<file path="src/rtl/multicycle_control_unit.sv">
// Multi-cycle MIPS main controller.
// A registered Moore FSM steps each instruction through fetch, decode, execute,
// memory and writeback, stalls on mem_ready and counts retired instructions.
// Optional build macro: ILLEGAL_OP_TRAP_EN. When it is defined, an illegal opcode
// parks the FSM in TRAP and sets illegal_op. When it is not defined, an illegal
// opcode retires as a NOP and illegal_op stays 0.
//
// state    | meaning
// ---------+------------------------------------------------------------
// IDLE     | after reset, all controls off
// FETCH    | read instruction at PC, PC <= PC+4 (waits for mem_ready)
// DECODE   | register read, ALUOut <= PC + (imm<<2) for branch target
// MEMADR   | ALUOut <= A + sign-ext imm (lw/sw address)
// MEMRD    | load read, MDR capture (waits for mem_ready)
// MEMWB    | rt <= MDR
// MEMWR    | store write (waits for mem_ready)
// EXECUTE  | R-type ALU operation
// ALUWB    | rd <= ALUOut
// BRANCH   | compare A-B, PC <= ALUOut if zero
// ADDIEXEC | ALUOut <= A + sign-ext imm
// ADDIWB   | rt <= ALUOut
// JUMP     | PC <= jump target
// TRAP     | illegal opcode, held until reset
module multicycle_control_unit #(
  parameter int OPCODE_WIDTH = 6,
  parameter int ALUOP_WIDTH  = 3,
  parameter int CNT_WIDTH    = 16
) (
  input  logic                    clk,
  input  logic                    reset,
  input  logic [OPCODE_WIDTH-1:0] opcode,
  input  logic                    mem_ready,
  output logic                    pc_write,
  output logic                    pc_write_cond,
  output logic                    i_or_d,
  output logic                    mem_read,
  output logic                    mem_write,
  output logic                    ir_write,
  output logic                    mem_to_reg,
  output logic                    reg_dst,
  output logic                    reg_write,
  output logic                    alu_src_a,
  output logic [1:0]              alu_src_b,
  output logic [1:0]              pc_src,
  output logic [ALUOP_WIDTH-1:0]  alu_op,
  output logic [3:0]              state,
  output logic [CNT_WIDTH-1:0]    instr_count,
  output logic                    illegal_op
);

  localparam logic [3:0] S_IDLE     = 4'd0;
  localparam logic [3:0] S_FETCH    = 4'd1;
  localparam logic [3:0] S_DECODE   = 4'd2;
  localparam logic [3:0] S_MEMADR   = 4'd3;
  localparam logic [3:0] S_MEMRD    = 4'd4;
  localparam logic [3:0] S_MEMWB    = 4'd5;
  localparam logic [3:0] S_MEMWR    = 4'd6;
  localparam logic [3:0] S_EXECUTE  = 4'd7;
  localparam logic [3:0] S_ALUWB    = 4'd8;
  localparam logic [3:0] S_BRANCH   = 4'd9;
  localparam logic [3:0] S_ADDIEXEC = 4'd10;
  localparam logic [3:0] S_ADDIWB   = 4'd11;
  localparam logic [3:0] S_JUMP     = 4'd12;
  localparam logic [3:0] S_TRAP     = 4'd13;

  // MIPS opcodes, zero-extended to the configured opcode width
  localparam logic [OPCODE_WIDTH-1:0] OP_R    = OPCODE_WIDTH'(6'b000000);
  localparam logic [OPCODE_WIDTH-1:0] OP_LW   = OPCODE_WIDTH'(6'b100011);
  localparam logic [OPCODE_WIDTH-1:0] OP_SW   = OPCODE_WIDTH'(6'b101011);
  localparam logic [OPCODE_WIDTH-1:0] OP_BEQ  = OPCODE_WIDTH'(6'b000100);
  localparam logic [OPCODE_WIDTH-1:0] OP_ADDI = OPCODE_WIDTH'(6'b001000);
  localparam logic [OPCODE_WIDTH-1:0] OP_J    = OPCODE_WIDTH'(6'b000010);

  localparam logic [ALUOP_WIDTH-1:0] ALU_ADD   = ALUOP_WIDTH'(0);
  localparam logic [ALUOP_WIDTH-1:0] ALU_SUB   = ALUOP_WIDTH'(1);
  localparam logic [ALUOP_WIDTH-1:0] ALU_FUNCT = ALUOP_WIDTH'(2);

  logic [3:0] next_state;
  logic       retire;

  // Next-state selection; opcode is only looked at in DECODE and MEMADR
  always_comb begin
    next_state = S_IDLE;
    case (state)
      S_IDLE:     next_state = S_FETCH;
      S_FETCH:    next_state = mem_ready ? S_DECODE : S_FETCH;
      S_DECODE: begin
        if (opcode == OP_LW || opcode == OP_SW) next_state = S_MEMADR;
        else if (opcode == OP_R)                next_state = S_EXECUTE;
        else if (opcode == OP_BEQ)              next_state = S_BRANCH;
        else if (opcode == OP_ADDI)             next_state = S_ADDIEXEC;
        else if (opcode == OP_J)                next_state = S_JUMP;
        else begin
`ifdef ILLEGAL_OP_TRAP_EN
          next_state = S_TRAP;
`else
          next_state = S_FETCH;
`endif
        end
      end
      // anything other than lw that reaches MEMADR is treated as a store
      S_MEMADR:   next_state = (opcode == OP_LW) ? S_MEMRD : S_MEMWR;
      S_MEMRD:    next_state = mem_ready ? S_MEMWB : S_MEMRD;
      S_MEMWB:    next_state = S_FETCH;
      S_MEMWR:    next_state = mem_ready ? S_FETCH : S_MEMWR;
      S_EXECUTE:  next_state = S_ALUWB;
      S_ALUWB:    next_state = S_FETCH;
      S_BRANCH:   next_state = S_FETCH;
      S_ADDIEXEC: next_state = S_ADDIWB;
      S_ADDIWB:   next_state = S_FETCH;
      S_JUMP:     next_state = S_FETCH;
      S_TRAP:     next_state = S_TRAP;
      default:    next_state = S_IDLE;
    endcase
  end

  // An instruction retires whenever control returns to FETCH from a working state
  assign retire = (next_state == S_FETCH) && (state != S_IDLE) && (state != S_FETCH);

  // State register and retired-instruction counter
  always_ff @(posedge clk) begin
    if (reset) begin
      state       <= S_IDLE;
      instr_count <= '0;
    end else begin
      state <= next_state;
      if (retire) instr_count <= instr_count + 1'b1;
    end
  end

`ifdef ILLEGAL_OP_TRAP_EN
  // Sticky illegal-opcode flag, set on entry to TRAP
  always_ff @(posedge clk) begin
    if (reset)                     illegal_op <= 1'b0;
    else if (next_state == S_TRAP) illegal_op <= 1'b1;
  end
`else
  assign illegal_op = 1'b0;
`endif

  // Moore control decode; only the FETCH IR/PC strobes wait on mem_ready
  always_comb begin
    pc_write      = 1'b0;
    pc_write_cond = 1'b0;
    i_or_d        = 1'b0;
    mem_read      = 1'b0;
    mem_write     = 1'b0;
    ir_write      = 1'b0;
    mem_to_reg    = 1'b0;
    reg_dst       = 1'b0;
    reg_write     = 1'b0;
    alu_src_a     = 1'b0;
    alu_src_b     = 2'b00;
    pc_src        = 2'b00;
    alu_op        = ALU_ADD;
    case (state)
      S_FETCH: begin
        mem_read  = 1'b1;
        alu_src_b = 2'b01;
        ir_write  = mem_ready;
        pc_write  = mem_ready;
      end
      S_DECODE: begin
        alu_src_b = 2'b11;
      end
      S_MEMADR: begin
        alu_src_a = 1'b1;
        alu_src_b = 2'b10;
      end
      S_MEMRD: begin
        mem_read = 1'b1;
        i_or_d   = 1'b1;
      end
      S_MEMWB: begin
        reg_write  = 1'b1;
        mem_to_reg = 1'b1;
      end
      S_MEMWR: begin
        mem_write = 1'b1;
        i_or_d    = 1'b1;
      end
      S_EXECUTE: begin
        alu_src_a = 1'b1;
        alu_op    = ALU_FUNCT;
      end
      S_ALUWB: begin
        reg_write = 1'b1;
        reg_dst   = 1'b1;
      end
      S_BRANCH: begin
        alu_src_a     = 1'b1;
        alu_op        = ALU_SUB;
        pc_write_cond = 1'b1;
        pc_src        = 2'b01;
      end
      S_ADDIEXEC: begin
        alu_src_a = 1'b1;
        alu_src_b = 2'b10;
      end
      S_ADDIWB: begin
        reg_write = 1'b1;
      end
      S_JUMP: begin
        pc_write = 1'b1;
        pc_src   = 2'b10;
      end
      default: ;
    endcase
  end

endmodule
</file>
<file path="config.mk">
export PLATFORM = asap7
export DESIGN_NAME = multicycle_control_unit
export DESIGN_NICKNAME = d
export VERILOG_FILES = /design/src/rtl/multicycle_control_unit.sv
export SDC_FILE = /design/constraint.sdc
export NUM_CORES = 1
export LEC_CHECK = 0
export ABC_AREA = 1
export BUFFER_PORTS_ARGS = -buffer_cell BUFx3_ASAP7_75t_R
export CAP_MARGIN = 20
export CORE_AREA = 1 1 12.3 9.7
export CORNER = TC
export CTS_CLUSTER_SIZE = 25
export DETAILED_ROUTE_END_ITERATION = 16
export DIE_AREA = 0 0 13.3 10.7
export GPL_TIMING_DRIVEN = 1
export PLACE_DENSITY = 0.49
export SLEW_MARGIN = 30
export SYNTH_ARGS = -nofsm -noshare
export SYNTH_HDL_FRONTEND = slang
export SYNTH_SLANG_ARGS = --single-unit
</file>
<file path="constraint.sdc">
# times in ps, capacitances in fF
create_clock -name clk -period 910 [get_ports clk]
set_clock_uncertainty 20 [all_clocks]
set_input_delay 91 -clock clk [delete_from_list [all_inputs] [get_ports clk]]
set_output_delay 91 -clock clk [all_outputs]
set_load 0.5 [all_outputs]
</file>
Word-level counts from Yosys, hierarchy flattened
Index checks and enable logic that the tools add are counted.

storage, ports and cells
  register bits after elaboration = 20
  bits of input ports = 9
  word-level logic and storage cells = 58

operators by class
  add/sub/neg operators = 1
  equal/unequal tests = 20
  multiplexer cells = 23
  reductions and logical operators = 12

operator list
  kind                   number
  $pmux 4 s9             1
  $eq 4x4->1 const B     6
  $mux 4                 5
  $add 16x1->16 const B  1
  $eq 4x3->1 const B     4
  $eq 6x6->1 const B     2
  $mux 1                 10
  $eq 4x1->1 const B     2
  $eq 4x2->1 const B     2
  $pmux 2 s2             2
  $eq 6x2->1 const B     1
  $eq 6x3->1 const B     1
  $eq 6x4->1 const B     1
  $logic_not 6->1        1
  $pmux 2 s3             1
  $reduce_or 2->1        3
  $reduce_or 6->1        1
  $logic_not 4->1        1
  $mux 2                 2
  $ne 4x1->1 const B     1
  $reduce_bool 4->1      1
  $reduce_or 4->1        1
  $mux 3                 1
  $reduce_or 3->1        1
  3 further kinds        4

Depth between registers and ports, before layout
Gate-level depths: netlist of run 1.

  depth in word-level cells = 10
  gate-level depth with buffers = 12
  mapped depth without buffers = 11

Worst setup path after synthesis of run 1
No wires, ideal clock.

  kind = flip-flop to flip-flop
  start point = register state[0]
  end point = register instr_count[8]
  data arrival time = 320.5 ps
  required time = 869.3 ps
  slack = 548.7 ps
  stages on the path, launching flop included = 12
  path buffers = 1
  path through = DFFHQNx1 > INVx4 > NAND2x2 > NOR2x1 > AOI21x1 > NAND2x2 > NOR2x2 > OAI21x1 > NOR2x2 > BUFx12f > OAI21x1 > AOI21x1

on the way
  cells in the longest elaborated chain, start to end = 6
  elaborated cells between the ends (all ways) = 21
  classes of those cells = 15 x eq/ne; 1 x mux; 5 x reduce/logical

RTL lines
  what                                      RTL line  RTL
  from (decl)                               46        output logic [3:0] state,
  from (signal assigned)                    126       state <= next_state;
  $eq 4x4->1, or another cell as far along  84        case (state)
  $reduce_or 6->1 (no line)                 n/a
  $pmux 4 s9                                84
  $eq 4x1->1                                118       assign retire = (next_state == S_FETCH) && (state != S_IDLE) && (state != S_FETCH);
  $logic_and 1x1->1                         118
  $logic_and 1x1->1 *                       118
  to (signal assigned)                      127       if (retire) instr_count <= instr_count + 1'b1;
  to (decl)                                 47        output logic [CNT_WIDTH-1:0] instr_count,

Mark *: on every way between the ends. The rest lies on a longest branch, timed or not.
A chain may end at the register's enable or synchronous reset.

Final worst setup path of run 1
  start point = register state[2]
  end point = register instr_count[0]

Same word-level chain as after synthesis.

==> impl_metrics.env, run 1 <==
export IMPL_drcViolationCount=0
export IMPL_status="complete, no violations"
export IMPL_grt_total_usage=0.04476
export IMPL_powerDensity_nw_per_um2=1951
export IMPL_pwr_share_comb=0.319
export IMPL_drive_above_1_share=0.3532
export IMPL_worst_slew_pin_slew_ps=182.1
export IMPL_finalSetupViolCount=0
export IMPL_wire_per_inst_um=1.517
export IMPL_r2r_slack_ps=407
export IMPL_pre_cts_ws_ps=400.2
export IMPL_syn_area_um2=28.15
export IMPL_path_buf_inv=2
export IMPL_post_route_cell_area_um2=32.54
export IMPL_synth_avg_cell_area_um2=0.1219
export IMPL_grt_overflow=0
export IMPL_slowest_delay_ps=102
export IMPL_path_clk_slew_ps=26
export IMPL_port_buffers=44
export IMPL_grt_max_degree=19
export IMPL_ys_ff_latch=20
export IMPL_report_final_hold_viol_count=0
export IMPL_clkPwrFrac=0.242
export IMPL_crit_family="simple AND/OR/NAND/NOR gates"
export IMPL_grt_first_pass_wirelength_um=841
export IMPL_die_area_um2=142.3
export IMPL_cts_max_path_buffers=2
export IMPL_synthArstFlopShare=0
export IMPL_detail_route_antenna_nets=0
export IMPL_cp_data_required_time_ps=934
export IMPL_min_period_ps=503.0
export IMPL_post_dp_cell_area_um2=32.16
export IMPL_ys_types=29
export IMPL_critPathSlowestCell="NOR2x2"
export IMPL_cp_arrival_ps=527
export IMPL_start_util=0.2995
export IMPL_grt_pass1_vias=1841
export IMPL_yosysSeqAreaShare=0.2071
export IMPL_dr_pass1_iters=3
export IMPL_synth_flop_cell="DFFHQNx1"
export IMPL_timing_hold_ws_ps=48.50
export IMPL_fmax_mhz=1988
export IMPL_crit_chain="NAND2x2, INVx1, NAND2x1, INVx2, AND3x1, OAI21x1, NOR2x2, AND2x2, NOR2x1"
export IMPL_grt_setup_unrepaired="no"
export IMPL_area_growth_pct=15.59
export IMPL_io_pins=47
export IMPL_seqPwrFrac=0.438
export IMPL_worstSetupPathType="flip-flop to flip-flop"
export IMPL_cts_setup_buffers=0
export IMPL_cp_start_kind="flip-flop"
export IMPL_clock_latency_ps=54
export IMPL_hold_path_class="input port to flip-flop"
export IMPL_slew_viol_final=0
export IMPL_die_x_um=13.30
export IMPL_h_tree_depth=1
export IMPL_tritoncts="built"
export IMPL_antenna_cells=0
export IMPL_routed_wl_um=502
export IMPL_final_cell_mix="BUFx3 (44), NOR2x1 (33), INVx1 (26), OAI21x1 (25), AOI21x1 (24)"
export IMPL_p_sw_uw=23.75
export IMPL_fin_tns_setup_ps=0
export IMPL_final_common_cell="BUFx3"
export IMPL_p_int_uw=39.69
export IMPL_numCtsBuffers=3
export IMPL_relSlewSlack=0.4310
export IMPL_die_h_um=10.70
export IMPL_via_count=1871
export IMPL_p_total_uw=63.48
export IMPL_cts_sinks=20
export IMPL_layout_setup_ws_ps=407.0
export IMPL_nets=279
export IMPL_first_iter_violations=46
export IMPL_leakagePower_uw=0.03162
export IMPL_ys_warnings_count=1
export IMPL_swShare=0.3742
export IMPL_cts_resized=0
export IMPL_clockRootBuffer="BUFx4"
export IMPL_drv_cap=0
export IMPL_syn_instance_count=231
export IMPL_post_route_period_util=0.5527
export IMPL_cts_hold_buf=0
export IMPL_critPathMaxFanout=17
export IMPL_routabilityCongestion=0.5397
export IMPL_place_hpwl_um=416.7
export IMPL_avgViaCountPerCell=5.653
export IMPL_vdd_drop_max_mv=0.7676
export IMPL_num_rows=31
export IMPL_critPathCaptureType="flip-flop"
export IMPL_core_um2=94.01
## cell usage after synthesis (5+ instances only)
master,n,area [µm²]
XOR2x2,10,1.604
AOI21x1,24,2.799
NAND3x1,8,1.283
NOR2x2,5,0.7290
AND3x1,5,0.4374
DFFHQNx1,20,5.832
NAND2x2,13,1.895
NOR3x1,5,0.8019
AND2x2,7,0.6124
NOR2x1,33,2.887
OAI21x1,25,2.916
NAND2x1,18,1.575
INVx1,26,1.137
## registers in the layout (all words and copies together) (netlist names)
name,cells
state,4
instr_count,16
## per-stage QoR
step / instances / utilization
finish: 331 / 0.3462
CTS: 331 / 0.3462
global placement: 327 / 0.3421
floorplan: 232 / -
global route: 331 / 0.3462
detailed placement: 327 / 0.3421
## kinds of logic (layout without fill, tap and decap cells)
logic type,after synthesis,in the layout,share of synthesized area
buf+inv,46,83,0.1258
compound gates,53,53,0.2160
other cells,1,2,0.001554
xor+xnor,10,10,0.05697
flops,20,20,0.2071
simple gates,101,101,0.3925
## power groups by stage
stage	clock [µW]	sequential [µW]	combinational (µW)
global route	16.4	27.9	21.5
finish	15.4	27.8	20.3
global placement	0	29.0	20.7
detailed placement	0	29.0	20.6
floorplan	0	28.5	18.7
CTS	15.7	27.8	20.6
## layout make-up
class | count | area, µm²
Fill cell | 468 | 61.47
Multi-Input combinational cell | 164 | 18.74
Sequential cell | 20 | 5.832
Timing Repair Buffer | 44 | 3.849
Inverter | 35 | 1.852
Tap cell | 62 | 1.808
Clock buffer | 3 | 0.3062
Tie cell | 2 | 0.08748
Clock inverter | 1 | 0.07290
## worst paths after layout
kind,end,startpoint,cells past startpoint
min,instr_count[2],reset,2
min reg2reg,instr_count[15],instr_count[15],3
max,instr_count[0],state[2],9
max reg2reg,instr_count[0],state[2],9
## per-layer routing
| layer | GRT usage | wire, µm | up-vias |
|---|---|---|---|
| M7 | 0 | 0 | - |
| M6 | 0 | 0 | 0 |
| M5 | 0.01591 | 29 | 0 |
| M4 | 0.01505 | 27 | 31 |
| M3 | 0.08200 | 217 | 71 |
| M2 | 0.1056 | 226 | 973 |
| M1 | - | - | 796 |
No activity file was read; power rests on OpenSTA's default activity.
==> inputs of run 2 (changes only) <==
==> constraint.sdc (replaced) <==
# times in ps, capacitances in fF
create_clock -name clk -period 515 [get_ports clk]
set_clock_uncertainty 20 [all_clocks]
set_input_delay 51.5 -clock clk [delete_from_list [all_inputs] [get_ports clk]]
set_output_delay 51.5 -clock clk [all_outputs]
set_load 0.5 [all_outputs]
==> impl_metrics.env, run 2 (synthesis gave the netlist of run 1 again) <==
export IMPL_min_period_ps=391.4
export IMPL_path_clk_slew_ps=24
export IMPL_die_h_um=10.70
export IMPL_area_growth_pct=16.21
export IMPL_worstSetupPathType="flip-flop to flip-flop"
export IMPL_clockRootBuffer="BUFx4"
export IMPL_via_count=1904
export IMPL_cp_start_kind="flip-flop"
export IMPL_numCtsBuffers=3
export IMPL_drive_above_1_share=0.3579
export IMPL_rr_worst_depth=9
export IMPL_start_util=0.2995
export IMPL_critPathSlowestCell="DFFHQNx1"
export IMPL_slowest_delay_ps=98
export IMPL_grt_total_usage=0.04527
export IMPL_first_iter_violations=25
export IMPL_hold_path_end="instr_count[5]"
export IMPL_report_final_hold_viol_count=0
export IMPL_cp_data_required_time_ps=535
export IMPL_core_um2=94.01
export IMPL_relSlewSlack=0.6184
export IMPL_grt_setup_unrepaired="no"
export IMPL_crit_chain="NAND2x2, NOR2x1, AOI21x1, NAND2x2, NOR2x2, OAI21x1, NOR2x2, OAI21x1, AOI21x1"
export IMPL_min_delay_start="reset"
export IMPL_worst_slew_pin_slew_ps=122.1
export IMPL_cts_setup_buffers=0
export IMPL_cp_arrival_ps=411
export IMPL_antenna_cells=0
export IMPL_place_hpwl_um=419.7
export IMPL_leakagePower_uw=0.03190
export IMPL_num_rows=31
export IMPL_hold_path_class="input port to flip-flop"
export IMPL_routed_wl_um=506
export IMPL_fmax_mhz=2555
export IMPL_reg_largest_list="instr_count: 16 flops, state: 4 flops"
export IMPL_cts_sinks=20
export IMPL_clock_latency_ps=53
export IMPL_post_route_period_util=0.7599
export IMPL_die_area_um2=142.3
export IMPL_final_common_cell="BUFx3"
export IMPL_drcViolationCount=0
export IMPL_r2r_start="state[2]"
export IMPL_critPathMaxFanout=17
export IMPL_avgViaCountPerCell=5.718
export IMPL_r2r_slack_ps=124
export IMPL_finalSetupViolCount=0
export IMPL_nets=281
export IMPL_powerDensity_nw_per_um2=3465
export IMPL_final_cell_mix="BUFx3 (46), NOR2x1 (33), INVx1 (26), OAI21x1 (25), AOI21x1 (24)"
export IMPL_die_x_um=13.30
export IMPL_reg2reg_to="instr_count[8]"
export IMPL_tritoncts="built"
export IMPL_routabilityCongestion=0.5418
export IMPL_grt_overflow=0
export IMPL_io_pins=47
export IMPL_grt_pass1_vias=1823
export IMPL_cts_max_path_buffers=2
export IMPL_drv_cap=0
export IMPL_h_tree_depth=1
export IMPL_slew_viol_final=0
export IMPL_wire_per_inst_um=1.520
export IMPL_utilization=0.3480
export IMPL_fin_tns_setup_ps=0
export IMPL_cts_resized=0
export IMPL_status="complete, no violations"
export IMPL_critPathCaptureType="flip-flop"
export IMPL_port_buffers=44
export IMPL_detail_route_antenna_nets=0
export IMPL_grt_first_pass_wirelength_um=841
export IMPL_n_fill_cell=483
export IMPL_vdd_drop_max_mv=1.237
export IMPL_largest_register_ffs=16
export IMPL_grt_max_degree=19
export IMPL_min_path_cells=2
export IMPL_top_register="instr_count"
export IMPL_cts_hold_buf=0
export IMPL_timing_hold_ws_ps=11.72
export IMPL_dr_pass1_iters=2
## run 2: cell types whose count changed in the layout (fill, tap and decap cells not counted)
cell,previous run,this run
BUFx3,44,46
## run 2: critical path: cells and delay by family (launching register included)
kind / cells / cell delay [ps]
AOI/OAI and AO/OA: 4 / 89
DFF: 1 / 98
and+or+nand+nor: 5 / 164
## run 2: cell type report
cell class	count	area, µm²	area share
tie cells	2	0.08748	0.002674
flip-flops and latches	20	5.832	0.1783
repair buffers	46	4.024	0.1230
multi-input cells	164	18.74	0.5726
clock buffers	3	0.3062	0.009358
clock inverters	1	0.07290	0.002228
inverters	35	1.852	0.05660
well taps	62	1.808	0.05526
## run 2: worst max-delay path by stage
stage | depth (start not counted) | endpoint | start | slack (ps)
6_report | 9 | instr_count[8] | state[2] | 124
5_1_grt | 9 | instr_count[8] | state[2] | 105
4_1_cts | 9 | instr_count[13] | state[2] | 123
3_5_place_dp | 9 | instr_count[8] | state[2] | 124
3_3_place_gp | 9 | instr_count[13] | state[2] | 125
2_1_floorplan | 11 | instr_count[8] | state[0] | 154
## run 2: layer usage
metal	vias to the layer above	track usage	wire length [µm]
M1	800	-	-
M2	998	0.1069	219
M3	73	0.08422	224
M4	33	0.01478	33
M5	0	0.01471	29
M6	0	0	0
M7	-	0	0
## run 2: metrics by stage
| step | setup slack [ps] | area, µm² | total power (µW) | instances |
|---|---|---|---|---|
| after floorplan | 153.7 | 28.20 | 83.30 | 232 |
| after global placement | 124.8 | 32.34 | 89.29 | 329 |
| after detailed placement | 124.2 | 32.34 | 89.31 | 329 |
| after CTS | 123.3 | 32.72 | 115.0 | 333 |
| after global routing | 105.4 | 32.72 | 117.9 | 333 |
| final | 123.6 | 32.72 | 113.4 | 333 |
## run 2: where the power goes
group | switching, µW | internal (µW)
clock | 15.4 | 11.4
combinational | 24.5 | 12.8
sequential | 2.17 | 47.1
total | 42.1 | 71.2
==> inputs of run 3 (changes only) <==
--- a/config.mk
+++ b/config.mk
@@ -14,7 +14,7 @@
 export DETAILED_ROUTE_END_ITERATION = 16
 export DIE_AREA = 0 0 13.3 10.7
 export GPL_TIMING_DRIVEN = 1
-export PLACE_DENSITY = 0.49
+export PLACE_DENSITY = 0.51
 export SLEW_MARGIN = 30
 export SYNTH_ARGS = -nofsm -noshare
 export SYNTH_HDL_FRONTEND = slang
==> constraint.sdc (replaced) <==
# times in ps, capacitances in fF
create_clock -name clk -period 340 [get_ports clk]
set_clock_uncertainty 20 [all_clocks]
set_input_delay 34 -clock clk [delete_from_list [all_inputs] [get_ports clk]]
set_output_delay 34 -clock clk [all_outputs]
set_load 0.5 [all_outputs]
==> impl_metrics.env, run 3 (synthesis gave the netlist of run 1 again) <==
export IMPL_status="complete, no violations"
export IMPL_drv_cap=0
export IMPL_die_x_um=13.30
export IMPL_grt_overflow=0
export IMPL_area_growth_pct=20.61
export IMPL_routed_wl_um=512
export IMPL_relSlewSlack=0.7559
export IMPL_leakagePower_uw=0.03445
export IMPL_grt_total_usage=0.04576
export IMPL_dr_wl_m4_um=27
export IMPL_worstSetupPathType="flip-flop to primary output"
export IMPL_grt_max_degree=19
export IMPL_layout_setup_ws_ps=12.22
export IMPL_grt_first_pass_wirelength_um=856
export IMPL_cp_start_kind="flip-flop"
export IMPL_reg_largest_list="instr_count: 16 flops, state: 4 flops"
export IMPL_worst_slew_pin_slew_ps=78.10
export IMPL_largest_register_ffs=16
export IMPL_critPathSlowestCell="DFFHQNx2"
export IMPL_via_count=1905
export IMPL_powerDensity_nw_per_um2=5221
export IMPL_path_buf_inv=3
export IMPL_drive_above_1_share=0.3964
export IMPL_port_buffers=44
export IMPL_start_util=0.2995
export IMPL_h_tree_depth=1
export IMPL_final_common_cell="BUFx3"
export IMPL_antenna_cells=0
export IMPL_critPathMaxFanout=5
export IMPL_crit_family="simple AND/OR/NAND/NOR gates"
export IMPL_detail_route_antenna_nets=0
export IMPL_critPathCaptureType="primary output"
export IMPL_tritoncts="built"
export IMPL_nets=290
export IMPL_min_period_ps=327.8
export IMPL_final_cell_mix="BUFx3 (49), NOR2x1 (30), INVx1 (26), OAI21x1 (25), AOI21x1 (24)"
export IMPL_num_rows=31
export IMPL_top_layer="M5"
export IMPL_avgViaCountPerCell=5.570
export IMPL_hold_path_class="input port to flip-flop"
export IMPL_clockRootBuffer="BUFx4"
export IMPL_drcViolationCount=0
export IMPL_wl_m3_um=231
export IMPL_top_register="instr_count"
export IMPL_io_pins=47
export IMPL_first_iter_violations=25
export IMPL_n_fill_cell=489
export IMPL_grt_setup_unrepaired="no"
export IMPL_clock_latency_ps=52
export IMPL_slew_viol_final=0
export IMPL_cts_sinks=20
export IMPL_wirelength_m2_um=228
export IMPL_cts_max_path_buffers=2
export IMPL_place_hpwl_um=437.4
export IMPL_path_clk_slew_ps=23
export IMPL_crit_top_cell="BUFx3"
export IMPL_numCtsBuffers=3
export IMPL_cp_arrival_ps=274
export IMPL_vdd_drop_max_mv=1.910
export IMPL_slowest_delay_ps=73
export IMPL_die_area_um2=142.3
export IMPL_dr_pass1_iters=4
export IMPL_wire_per_inst_um=1.497
export IMPL_finalSetupViolCount=0
export IMPL_pre_cts_ws_ps=12.92
export IMPL_core_um2=94.01
export IMPL_routabilityCongestion=0.5317
export IMPL_report_final_hold_viol_count=0
export IMPL_fin_tns_setup_ps=0
export IMPL_fmax_mhz=3051
export IMPL_die_h_um=10.70
export IMPL_cp_data_required_time_ps=286
export IMPL_grt_pass1_vias=1882
export IMPL_post_route_period_util=0.9641
export IMPL_crit_chain="INVx4, NAND2x1, NOR2x1, BUFx3, OR4x1, BUFx3"
==> run 3: tightest hold or removal path: cells and delay by family <==
kind                   cells  cell delay (ps)
AOI/OAI and AO/OA          1               14
buffers and inverters      1               19
and+or+nand+nor            3               30
==> run 3: per-stage QoR <==
stage | cell area [µm²] | hold slack, ps | power, µW | instances | util
after floorplan | 28.40 | 27.42 | 127.3 | 232 | -
after global placement | 33.48 | 53.75 | 140.0 | 337 | 0.3561
after detailed placement | 33.48 | 53.60 | 140.2 | 337 | 0.3561
after CTS | 33.93 | 10.90 | 178.6 | 342 | 0.3609
after global routing | 33.96 | 11.52 | 183.9 | 342 | 0.3612
final | 33.96 | 9.981 | 177.3 | 342 | 0.3612
==> run 3: timing repair <==
action,CTS,global route
endpoints found under the hold margin,16,0
setup buffers,0,0
gates resized for setup,0,1
hold buffers,1,0
setup endpoints to repair,0,4
==> run 3: path summary, 6_finish.rpt <==
kind / end / cells past startpoint / from / slack (ps)
max: alu_src_a / 6 / state[0] / 12
min: state[1] / 5 / mem_ready / 10
max reg2reg: instr_count[14] / 11 / state[1] / 14
min reg2reg: instr_count[15] / 3 / instr_count[15] / 54
==> run 3: per-layer routing <==
metal,global-route usage,vias to the layer above
M7,0,-
M6,0,0
M5,0.01411,0
M4,0.01227,31
M3,0.08824,68
M2,0.1076,988
M1,-,818
==> run 3: final cells by class <==
cell class / count / area [µm²] / share of cell area
multi-input combinational: 164 / 18.91 / 0.5569
sequential: 20 / 5.861 / 0.1726
timing repair buffer: 55 / 5.059 / 0.1490
inverter: 35 / 1.852 / 0.05453
tap: 62 / 1.808 / 0.05324
clock buffer: 3 / 0.3062 / 0.009017
tie: 2 / 0.08748 / 0.002576
clock inverter: 1 / 0.07290 / 0.002147
==> run 3: report_power, final <==
group | total [µW] | switching (µW) | internal, µW
Clock | 40.2 | 22.9 | 17.3
Combinational | 64.0 | 40.7 | 23.3
Sequential | 73.1 | 1.64 | 71.4
